$ cat src/rtl/ram_arbiter_pkg.sv
// Shared types and widths for the two-port RAM arbiter.
package ram_arbiter_pkg;

   localparam int NPORT = 2;

   typedef enum logic [1:0] {
      IDLE,
      WR,
      RD1,
      RD2
   } state_t;

   typedef logic port_t;

   function automatic int beWidth(input int dw);
      return dw / 8;
   endfunction

   localparam int BEW = beWidth(16);

endpackage

$ cat src/rtl/ram_arb_pick.sv
// Two-way grant picker: round-robin by default, fixed P0 priority when
// RAM_ARB_FIXED_PRIO_EN is defined.
module ram_arb_pick
   import ram_arbiter_pkg::*;
(
   input  logic [NPORT-1:0] eligible,
   input  port_t            last,
   output logic             valid,
   output port_t            grant
);

   assign valid = |eligible;

`ifdef RAM_ARB_FIXED_PRIO_EN
   assign grant = eligible[0] ? 1'b0 : 1'b1;
`else
   always_comb begin
      grant = eligible[1];
      if (&eligible) grant = ~last;
   end
`endif

endmodule

$ cat src/rtl/ram_arbiter.sv
// Shares one single-port synchronous RAM between two REQ/ACK requesters.
// Optional build macro: RAM_ARB_FIXED_PRIO_EN (fixed P0 priority instead of round-robin).
//
// state | meaning
// IDLE  | RAM idle; pick an eligible port and latch its request
// WR    | write strobe presented to the RAM for one cycle
// RD1   | read address presented; RAM registers the word at the edge
// RD2   | RAM data valid; captured into the grantee's DO
module ram_arbiter
   import ram_arbiter_pkg::*;
#(
   parameter int AW = 16,
   parameter int DW = 16
)
(
   input  logic            CLK,
   input  logic            nRES,
   input  logic            P0_REQ,
   input  logic            P0_WE,
   input  logic [DW/8-1:0] P0_nBE,
   input  logic [AW-1:0]   P0_A,
   input  logic [DW-1:0]   P0_DI,
   output logic [DW-1:0]   P0_DO,
   output logic            P0_ACK,
   input  logic            P1_REQ,
   input  logic            P1_WE,
   input  logic [DW/8-1:0] P1_nBE,
   input  logic [AW-1:0]   P1_A,
   input  logic [DW-1:0]   P1_DI,
   output logic [DW-1:0]   P1_DO,
   output logic            P1_ACK,
   output logic            RAM_nCE,
   output logic            RAM_nWE,
   output logic            RAM_nOE,
   output logic [DW/8-1:0] RAM_nBE,
   output logic [AW-1:0]   RAM_A,
   output logic [DW-1:0]   RAM_DI,
   input  logic [DW-1:0]   RAM_DO
);

   localparam int BW = beWidth(DW);

   state_t            state, stateNext;
   port_t             grant, lastGrant, pickGrant;
   logic              pickValid;
   logic [NPORT-1:0]  eligible, ack, ackNext;
   logic              selWe;
   logic [BW-1:0]     selNBe, nBeNext;
   logic [AW-1:0]     selA;
   logic [DW-1:0]     selDi;
   logic              nCeNext, nWeNext, nOeNext;
   logic              grantLoad, doLoad;

   // A port whose ACK is high this cycle is masked so it cannot be regranted on a stale REQ.
   assign eligible = {P1_REQ & ~ack[1], P0_REQ & ~ack[0]};
   assign P0_ACK   = ack[0];
   assign P1_ACK   = ack[1];

   ram_arb_pick u_pick (
      .eligible (eligible),
      .last     (lastGrant),
      .valid    (pickValid),
      .grant    (pickGrant)
   );

   assign selWe  = pickGrant ? P1_WE  : P0_WE;
   assign selNBe = pickGrant ? P1_nBE : P0_nBE;
   assign selA   = pickGrant ? P1_A   : P0_A;
   assign selDi  = pickGrant ? P1_DI  : P0_DI;

   // RAM controls are registered from the next state, so they are valid for the whole state cycle.
   always_comb begin
      stateNext = state;
      nCeNext   = 1'b1;
      nWeNext   = 1'b1;
      nOeNext   = 1'b1;
      nBeNext   = '1;
      ackNext   = '0;
      grantLoad = 1'b0;
      doLoad    = 1'b0;
      case (state)
         IDLE: begin
            if (pickValid) begin
               grantLoad = 1'b1;
               nCeNext   = 1'b0;
               if (selWe) begin
                  stateNext = WR;
                  nWeNext   = 1'b0;
                  nBeNext   = selNBe;
               end else begin
                  stateNext = RD1;
                  nOeNext   = 1'b0;
               end
            end
         end
         WR: begin
            stateNext      = IDLE;
            ackNext[grant] = 1'b1;
         end
         RD1: begin
            stateNext = RD2;
            nCeNext   = 1'b0;
            nOeNext   = 1'b0;
         end
         RD2: begin
            stateNext      = IDLE;
            ackNext[grant] = 1'b1;
            doLoad         = 1'b1;
         end
         default: stateNext = IDLE;
      endcase
   end

   always_ff @(posedge CLK or negedge nRES) begin
      if (!nRES) state <= IDLE;
      else       state <= stateNext;
   end

   always_ff @(posedge CLK or negedge nRES) begin
      if (!nRES) begin
         RAM_nCE   <= 1'b1;
         RAM_nWE   <= 1'b1;
         RAM_nOE   <= 1'b1;
         RAM_nBE   <= '1;
         RAM_A     <= '0;
         RAM_DI    <= '0;
         ack       <= '0;
         P0_DO     <= '0;
         P1_DO     <= '0;
         grant     <= 1'b0;
         lastGrant <= 1'b1;
      end else begin
         RAM_nCE <= nCeNext;
         RAM_nWE <= nWeNext;
         RAM_nOE <= nOeNext;
         RAM_nBE <= nBeNext;
         ack     <= ackNext;
         if (grantLoad) begin
            grant     <= pickGrant;
            lastGrant <= pickGrant;
            RAM_A     <= selA;
            RAM_DI    <= selDi;
         end
         if (doLoad) begin
            if (grant) P1_DO <= RAM_DO;
            else       P0_DO <= RAM_DO;
         end
      end
   end

endmodule

$ cat config.mk
export PLATFORM = asap7
export DESIGN_NAME = ram_arbiter
export DESIGN_NICKNAME = d
export VERILOG_FILES = /design/src/rtl/ram_arbiter_pkg.sv /design/src/rtl/ram_arb_pick.sv /design/src/rtl/ram_arbiter.sv
export SDC_FILE = /design/constraint.sdc
export NUM_CORES = 1
export LEC_CHECK = 0
export BUFFER_PORTS_ARGS = -buffer_cell BUFx2_ASAP7_75t_R
export CAP_MARGIN = 40
export CORE_ASPECT_RATIO = 0.6
export CORE_MARGIN = 1
export CORE_UTILIZATION = 56
export CORNER = BC
export CTS_BUF_LIST = BUFx8_ASAP7_75t_R
export DETAILED_ROUTE_END_ITERATION = 12
export GPL_ROUTABILITY_DRIVEN = 1
export MAX_ROUTING_LAYER = M5
export PLACE_DENSITY = 0.88
export SKIP_LAST_GASP = 1
export SLEW_MARGIN = 40
export SYNTH_ARGS = -nofsm -noshare
export SYNTH_HDL_FRONTEND = slang
export SYNTH_HIERARCHICAL = 1
export SYNTH_MINIMUM_KEEP_SIZE = 0
export SYNTH_SLANG_ARGS = --single-unit
$ cat constraint.sdc
# times in ps, capacitances in fF
create_clock -name CLK -period 385 [get_ports CLK]
set_input_delay 19.25 -clock CLK [delete_from_list [all_inputs] [get_ports CLK]]
set_output_delay 19.25 -clock CLK [all_outputs]
set_load 10 [all_outputs]
==> results of run 1 <==
logic make-up (layout without fill, tap and decap cells):
| kind of cell | Yosys count | count (layout) |
|---|---|---|
| and+or+nand+nor | 80 | 80 |
| buffers and inverters | 133 | 308 |
| AOI/OAI and AO/OA | 108 | 108 |
| DFF | 75 | 75 |
| other | 1 | 75 |
path summary, 6_finish.rpt:
kind	slack (ps)	endpoint
max	178	RAM_A[6]
min	4	RAM_A[3]
max reg2reg	178	RAM_A[6]
min reg2reg	39	lastGrant
max in group asynchronous	283	P0_DO[13]
min in group asynchronous	5	P1_DO[5]
stage by stage:
| stage | std cells | utilization |
|---|---|---|
| floorplan | 471 | - |
| global placement | 668 | 0.721 |
| detailed placement | 669 | 0.723 |
| CTS | 702 | 0.759 |
| global route | 702 | 0.759 |
| finish | 702 | 0.759 |
timing repair:
| action | in CTS | in global routing |
|---|---|---|
| hold buffers | 17 | 0 |
| endpoints found under the hold margin | 19 | 0 |
| resized for setup | 0 | 0 |
| setup endpoints to repair | 0 | 0 |
state kept, by name (all words and copies together), names as in the netlist:
signal and flops:
P0_DO 16, P1_DO 16, RAM_A 16, RAM_DI 16, RAM_nBE 2, ack 2, state 2, RAM_nCE 1
RAM_nOE 1, RAM_nWE 1, grant 1, lastGrant 1
critical path: cells and delay by family (launching register included):
kind	cells	cell delay, ps
compound gates	1	22
simple gates	3	55
buf+inv	2	34
flops	1	42
area by class of cell:
class	instances	area, sq um
inverter	109	4.78
sequential	75	28.4
tap	56	1.63
multi-input combinational	188	19.0
clock inverter	5	0.335
fill	503	23.1
timing repair buffer	183	13.5
tie	75	3.28
clock buffer	11	1.92
per-layer routing:
layer  global-route usage  part of all wire  up-vias
M7                      -                 0        -
M2                  0.225              0.34     2226
M6                      -                 0        0
M3                  0.195              0.46      345
M1                      -                 -     1633
M4                 0.0370              0.11      117
M5                 0.0528             0.087        0
layout by cell type (no fill, tap or decap):
| cell type | instances |
|---|---|
| OR2x2 | 1 |
| BUFx6f | 1 |
| OA21x2 | 17 |
| DFFASRHQNx1 | 75 |
| AOI21x1 | 36 |
| AND3x4 | 1 |
| NOR2x2 | 1 |
| AND2x2 | 6 |
| AND3x1 | 15 |
| OA211x2 | 32 |
| OR3x1 | 3 |
| INVx3 | 4 |
| INVx2 | 1 |
| AO21x1 | 21 |
| OR3x2 | 1 |
| NOR2x1 | 1 |
| INVx1 | 109 |
| NAND2x1 | 50 |
| BUFx2 | 177 |
| TIEHIx1 | 75 |
| BUFx8 | 11 |
| OAI21x1 | 2 |
| BUFx3 | 5 |
| NAND2x2 | 1 |
power groups by stage:
stage	clock [mW]	combinational [mW]	sequential, mW
global route	0.251	1.20	0.626
floorplan	0	0.991	0.607
finish	0.240	1.17	0.619
CTS	0.242	1.17	0.618
global placement	0	1.15	0.621
detailed placement	0	1.16	0.624
==> results.md, run 1 <==
* Status: finished clean
* R2r startpoint: ack[0]
* Worst-Margin Slew at 170 ps
* Starting density of the core at 0.571
* Pwr dens at 27800 nW/um^2
* Primary FF master, synth: DFFASRHQNx1
* CTS buffer count at 9
* Worst setup margin at 178 ps
* CTS Sinks at 75
* Gr ovfl total at 0
* H-tree levels at 3
* Mapped cell area at 54.8 sq um
* Die Ht at 9.66 um
* First-pass GRT wire length at 1860 um
* Design area at 72.9 sq um
* Die area at 143 sq um
* I/O pin cnt at 161
* Slowest CP cell: DFFASRHQNx1
* Final Skew at 2.35 ps
* DR vias/cell at 6.16
* Slew margin rel. at 0.467
* Worst Setup SP: ack[0]
* Syn_area_per_cell at 0.138 sq um
* Fmax at 4.83 GHz
* Slew Viols, Final at 0
* Max Root-Sink Buffers at 2
* DRT iter0 DRCs at 91
* CTS tree: done
* Register clock-pin slew on the reported worst setup and hold paths at 12 ps
* Final net count at 731
* Most numerous cell in the Yosys netlist: INVx1
* Worst-Skew Late Latency at 40 ps
* Critical path type: reg2reg
* Peak VDD IR at 6480 uV
* Synth cell count leaders: INVx1 (108), DFFASRHQNx1 (75), NAND2x1 (50)
* Die width at 14.8 um
* Total power at 2.02 mW
* Async set or reset register ratio after synthesis at 1.00
* Simple-gate share of the synthesized area at 0.132
* Min Clock Period, post-route at 207 ps
* # port buffers at 160
* CP max FO at 34
* NetSw at 1.01 mW
* Internal at 1.02 mW
* Cells on Worst Hold Path at 4
* Total Routing Usage GR at 0.134
* Worst Setup Start Kind: flop
* Area after DPL at 69.4 sq um
* Setup TNS at 0 ps
* Synth warnings at 33
* Max-cap violations at 0
* Vias at 4321
* Area contributors post-synth: DFFASRHQNx1 (52%), INVx1 (8.6%), NAND2x1 (8.0%), AOI21x1 (7.7%), OA211x2 (6.8%)
* Yosys cell types at 23
* Tightest Hold Check Type: in2reg
* Routed length per placed instance at 1.66 um
* Worst Path Required at 410 ps
* WL final at 1170 um
* Setup WS pre-CTS at 189 ps
* M3 wire len at 535 um
* ANT cells at 0
* Root buf cell: BUFx8
* Period Utilization, post-route at 0.537
* Worst hold slack at 4.06 ps
* Comb pwr share at 0.576
* Routed length on M2 at 401 um
* Share of layout cells above drive strength 1 at 0.401
* HP Start: P0_A[3]
* Pleak at 34.5 nW
* Post-route DRC at 0
* DRT Pass-1 Iters at 3
* DR WL M4 at 125 um
* Switching share of total power at 0.497
* RSZ-0062 raised after global routing: no
* Post-Syn Instances at 397
* Worst Path Arrival at 232 ps
* Post-synthesis compound-gate area fraction at 0.214
* Largest net degree at the start of global routing at 49
* Seq/Total Area, Yosys at 0.519
* DP Wirelength at 923 um
* Synthesis-stage register bit count at 75
* Largest family of logic cells by synthesized area: compound AO/OA/AOI/OAI gates
* XOR/XNOR Fraction of Synth Area at 0
* Post-synthesis adder-cell area fraction at 0
* Clock Power Share at 0.119
* Placer Congestion at 0.653
* Nature of the critical path endpoint: flop
* # rows at 28
* Area of the core at 95.9 sq um
* Vias in the first global route at 4215
* CP max stage delay at 42 ps
* Post-detailed-route count of antenna-violating nets at 0
* Final Hold Viols at 0
* # setup viols final at 0
* R2R cell count at 6
* Cell taking the most area after synthesis: DFFASRHQNx1
* Synthesis-to-finish area growth at 33.0%
* Sequential power share at 0.306
* Post-CTS setup buffers at 0
* CP Cell Sequence: AND2x2 > OR2x2 > INVx1 > OR3x1 > BUFx3 > AOI21x1
* Synth top area share at 0.519
No activity file was read; power rests on OpenSTA's default activity.
==> inputs of run 2 (changes only) <==
CORE_UTILIZATION = 52   (was 56)
PLACE_DENSITY = 0.83   (was 0.88)
clock period = 199 ps   (was 385 ps; I/O delays follow)
==> results.md, run 2 (synthesized netlist as in run 1, its figures left out) <==
* Starting density of the core at 0.531
* Post-CTS setup buffers at 0
* Total Routing Usage GR at 0.139
* Filler Cell Count at 522
* Worst-Margin Slew at 138 ps
* DRT iter0 DRCs at 106
* Peak VDD IR at 12200 uV
* ANT cells at 0
* Nature of the critical path endpoint: flop
* Gr ovfl total at 0
* Die area at 152 sq um
* Resized Gates After CTS at 0
* Largest net degree at the start of global routing at 39
* Max-cap violations at 0
* Fmax at 5.17 GHz
* I/O pin cnt at 161
* Max Root-Sink Buffers at 2
* # setup viols final at 0
* Setup TNS at 0 ps
* Die Ht at 9.95 um
* Synthesis-to-finish area growth at 45.0%
* Pleak at 39.0 nW
* Most frequent cells in the layout: BUFx2 (259), INVx1 (109), DFFASRHQNx1 (75), TIEHIx1 (75), NAND2x1 (50)
* Pwr dens at 51500 nW/um^2
* FF+latch area at 28.4 sq um
* WL final at 1300 um
* Final net count at 816
* DP Wirelength at 924 um
* Vias in the first global route at 4628
* Multi-input combinational cell area at 19.1 sq um
* Min Clock Period, post-route at 194 ps
* Worst Path Required at 225 ps
* Final Hold Viols at 0
* RSZ-0062 raised after global routing: no
* First-pass GRT wire length at 2090 um
* Routed length per placed instance at 1.65 um
* Slew margin rel. at 0.570
* CP max FO at 38
* Status: finished clean
* DR vias/cell at 5.88
* Worst Setup Start Kind: flop
* CTS buffer count at 9
* Register clock-pin slew on the reported worst setup and hold paths at 12 ps
* Area of the core at 103 sq um
* Post-route DRC at 0
* Placer Congestion at 0.627
* Worst Path Arrival at 219 ps
* R2r setup slk at 5 ps
* Worst setup margin at 5.41 ps
* Critical path type: reg2reg
* Root buf cell: BUFx8
* CTS tree: done
* DRT Pass-1 Iters at 4
* # rows at 29
* Post-detailed-route count of antenna-violating nets at 0
* Worst-Skew Late Latency at 40 ps
* Share of layout cells above drive strength 1 at 0.471
* Die width at 15.3 um
* Worst hold slack at 2.52 ps
* Period Utilization, post-route at 0.973
* Slew Viols, Final at 0
* Setup WS pre-CTS at 17.7 ps
* Tightest Hold Check Type: in2reg
* # port buffers at 160
* Commonest non-fill, non-tap cell in the layout: BUFx2
* Vias at 4636
* CTS Sinks at 75
* H-tree levels at 3
* Final Skew at 2.43 ps
[run 2: changes by cell type in the layout (fill, tap and decap cells not counted), sizes merged]
cell  previous run  this run
AND3            16        17
BUF            194       278
[run 2: per-stage QoR]
step / instance area (sq um) / std cells / power [mW] / utilization
global route: 79.4 / 789 / 4.20 / 0.770
CTS: 79.3 / 788 / 4.08 / 0.769
global placement: 69.8 / 673 / 3.45 / 0.677
floorplan: 58.0 / 471 / 3.09 / -
detailed placement: 69.8 / 673 / 3.47 / 0.677
finish: 79.4 / 789 / 4.09 / 0.770
[run 2: repair_timing]
action | 4_1_cts | 5_1_grt
endpoints found under the setup margin | 0 | 25
hold endpoints to repair | 93 | 0
hold buffers | 99 | 0
[run 2: path summary, 6_finish.rpt]
| kind | cells past startpoint | to | start |
|---|---|---|---|
| setup / recovery | 7 | RAM_DI[8] | ack[0] |
| hold / removal | 3 | RAM_nBE[1] | P0_nBE[1] |
| setup reg to reg | 7 | RAM_DI[8] | ack[0] |
| hold reg to reg | 1 | lastGrant | lastGrant |
| max in group asynchronous | 3 | RAM_DI[11] | nRES |
| min in group asynchronous | 2 | P1_DO[11] | nRES |
[run 2: power by group]
part / leakage [nW] / switching, mW / internal [mW]
sequential: 8.96 / 0.203 / 0.995
combinational: 28.2 / 1.59 / 0.830
clock: 1.89 / 0.209 / 0.260
[run 2: critical path: stages (launching register included)]
cell	delay, ps
DFFASRHQNx1	45
AND2x2	21
AOI21x1	13
BUFx6f	23
NAND2x1	9
OA211x2	28
BUFx2	15
AOI21x1	8
[run 2: area by class of cell]
| class | instances | share of cell area |
|---|---|---|
| multi-input cells | 189 | 0.240 |
| repair buffers | 267 | 0.250 |
| clock inverters | 5 | 0.00422 |
| tie cells | 75 | 0.0413 |
| inverters | 109 | 0.0602 |
| flip-flops and latches | 75 | 0.358 |
| well taps | 58 | 0.0213 |
| clock buffers | 11 | 0.0242 |
[run 2: per-layer routing]
layer | track usage | wire [um]
M2 | 0.224 | 431
M3 | 0.216 | 634
M4 | 0.0349 | 141
M5 | 0.0507 | 95
M6 | - | 0
M7 | - | 0
==> inputs of run 3 (changes only) <==
CORE_UTILIZATION = 51   (was 52)
CTS_BUF_LIST = BUFx16f_ASAP7_75t_R   (was BUFx8_ASAP7_75t_R)
PLACE_DENSITY = 0.81   (was 0.83)
==> results.md, run 3 (synthesized netlist as in run 1, its figures left out) <==
* CTS tree: done
* Share of layout cells above drive strength 1 at 0.446
* CTS Sinks at 75
* Most frequent cells in the layout: BUFx2 (226), INVx1 (109), DFFASRHQNx1 (75), TIEHIx1 (75), NAND2x1 (50)
* Commonest non-fill, non-tap cell in the layout: BUFx2
* I/O pin cnt at 161
* DRT iter0 DRCs at 100
* Final Hold Viols at 0
* Worst Setup Start Kind: flop
* ANT cells at 0
* Fmax at 5.17 GHz
* Post-detailed-route count of antenna-violating nets at 0
* Slew Viols, Final at 0
* Final core utilization at 0.746
* Nature of the critical path endpoint: flop
* CTS buffer count at 9
* Max-cap violations at 0
* Worst Path Required at 220 ps
* DR vias/cell at 6.04
* WL final at 1310 um
* Final net count at 783
* DP Wirelength at 929 um
* Die area at 154 sq um
* CP max FO at 45
* # setup viols final at 0
* Slowest CP cell: DFFASRHQNx1
* RSZ-0062 raised after global routing: no
* Period Utilization, post-route at 0.972
* Die width at 15.4 um
* Vias in the first global route at 4419
* HP Start: P1_A[9]
* Max Root-Sink Buffers at 2
* # port buffers at 160
* Tightest Hold Check Type: in2reg
* Pwr dens at 54100 nW/um^2
* Area of the core at 104 sq um
* Routed length per placed instance at 1.73 um
* Worst Path Arrival at 214 ps
* Root buf cell: BUFx16f
* Total Routing Usage GR at 0.136
* Slew margin rel. at 0.771
* Gr ovfl total at 0
* Peak VDD IR at 14200 uV
* Critical path type: reg2reg
* Worst Setup SP: ack[1]
* Worst-Skew Late Latency at 37 ps
* # rows at 29
* Pleak at 38.7 nW
* R2r setup slk at 6 ps
* Setup TNS at 0 ps
* CP dominant cell by count: AOI21x1
* Placer Congestion at 0.612
* CP max stage delay at 42 ps
* Min Clock Period, post-route at 193 ps
* R2r startpoint: ack[1]
* Die Ht at 10.0 um
* First-pass GRT wire length at 2060 um
* DRT Pass-1 Iters at 5
* CP Cell Sequence: AND2x2 > INVx2 > AOI21x1 > BUFx6f > NAND2x1 > OA211x2 > BUFx2 > AOI21x1
* Synthesis-to-finish area growth at 42.3%
* Register clock-pin slew on the reported worst setup and hold paths at 9 ps
* Starting density of the core at 0.524
* Post-route DRC at 0
* Vias at 4563
* Status: finished clean
* Largest net degree at the start of global routing at 46
* Worst-Margin Slew at 73.2 ps
* H-tree levels at 3
* Filler Cell Count at 536
* Final Skew at 3.25 ps
-- run 3: cell count changes in the layout (fill, tap and decap cells not counted) --
cell	delta
BUFx16f	+9
BUFx2	-33
BUFx3	+2
BUFx6f	-2
BUFx8	-11
INVx2	+2
-- run 3: path summary, 6_finish.rpt --
kind / to / cells past startpoint
worst max-delay path: RAM_DI[11] / 8
worst min-delay path: RAM_A[9] / 4
worst max register to register: RAM_DI[11] / 8
worst min register to register: RAM_A[0] / 1
max in group asynchronous: RAM_DI[13] / 5
min in group asynchronous: RAM_nCE / 4
-- run 3: worst max-delay path, delay by kind of cell, from the launching register on --
kind / cells / cell delay (ps)
compound gates: 3 / 48
flops: 1 / 42
simple gates: 2 / 27
buf+inv: 3 / 45
-- run 3: final cells by class --
type	count	area, sq um	share of cell area
Sequential cell	75	28.4	0.365
Multi-Input combinational cell	189	19.1	0.245
Timing Repair Buffer	234	17.4	0.223
Inverter	109	4.78	0.0613
Tie cell	75	3.28	0.0421
Clock buffer	9	2.89	0.0370
Tap cell	58	1.69	0.0217
Clock inverter	7	0.452	0.00580
-- run 3: routing by layer --
| metal | wire (um) | vias to the layer above | global-route usage |
|---|---|---|---|
| M7 | 0 | - | - |
| M6 | 0 | 0 | - |
| M5 | 91 | 0 | 0.0456 |
| M4 | 119 | 121 | 0.0344 |
| M3 | 632 | 304 | 0.209 |
| M2 | 461 | 2399 | 0.224 |
| M1 | - | 1739 | - |
-- run 3: report_power, final --
group | internal (mW) | total (mW) | switching [mW]
combinational | 0.768 | 2.35 | 1.58
clock | 0.423 | 0.671 | 0.248
sequential | 0.998 | 1.20 | 0.201
total | 2.19 | 4.22 | 2.03
-- run 3: what timing repair did --
| action | CTS | global route |
|---|---|---|
| endpoints found under the hold margin | 72 | 3 |
| setup buffers | 0 | 0 |
| resized for setup | 0 | 0 |
| setup endpoints to repair | 0 | 6 |
| hold buffers | 63 | 3 |
-- run 3: through the flow --
step	instances	hold slack (ps)	instance area, sq um	power [mW]	setup slack, ps
after floorplan	471	-15.8	58.0	3.09	25.9
after global placement	673	25.5	69.7	3.45	21.2
after detailed placement	673	25.7	69.7	3.47	15.5
after CTS	752	0.0113	77.6	4.21	6.52
after global routing	756	0.169	78.0	4.32	2.65
final	756	1.09	78.0	4.22	5.62
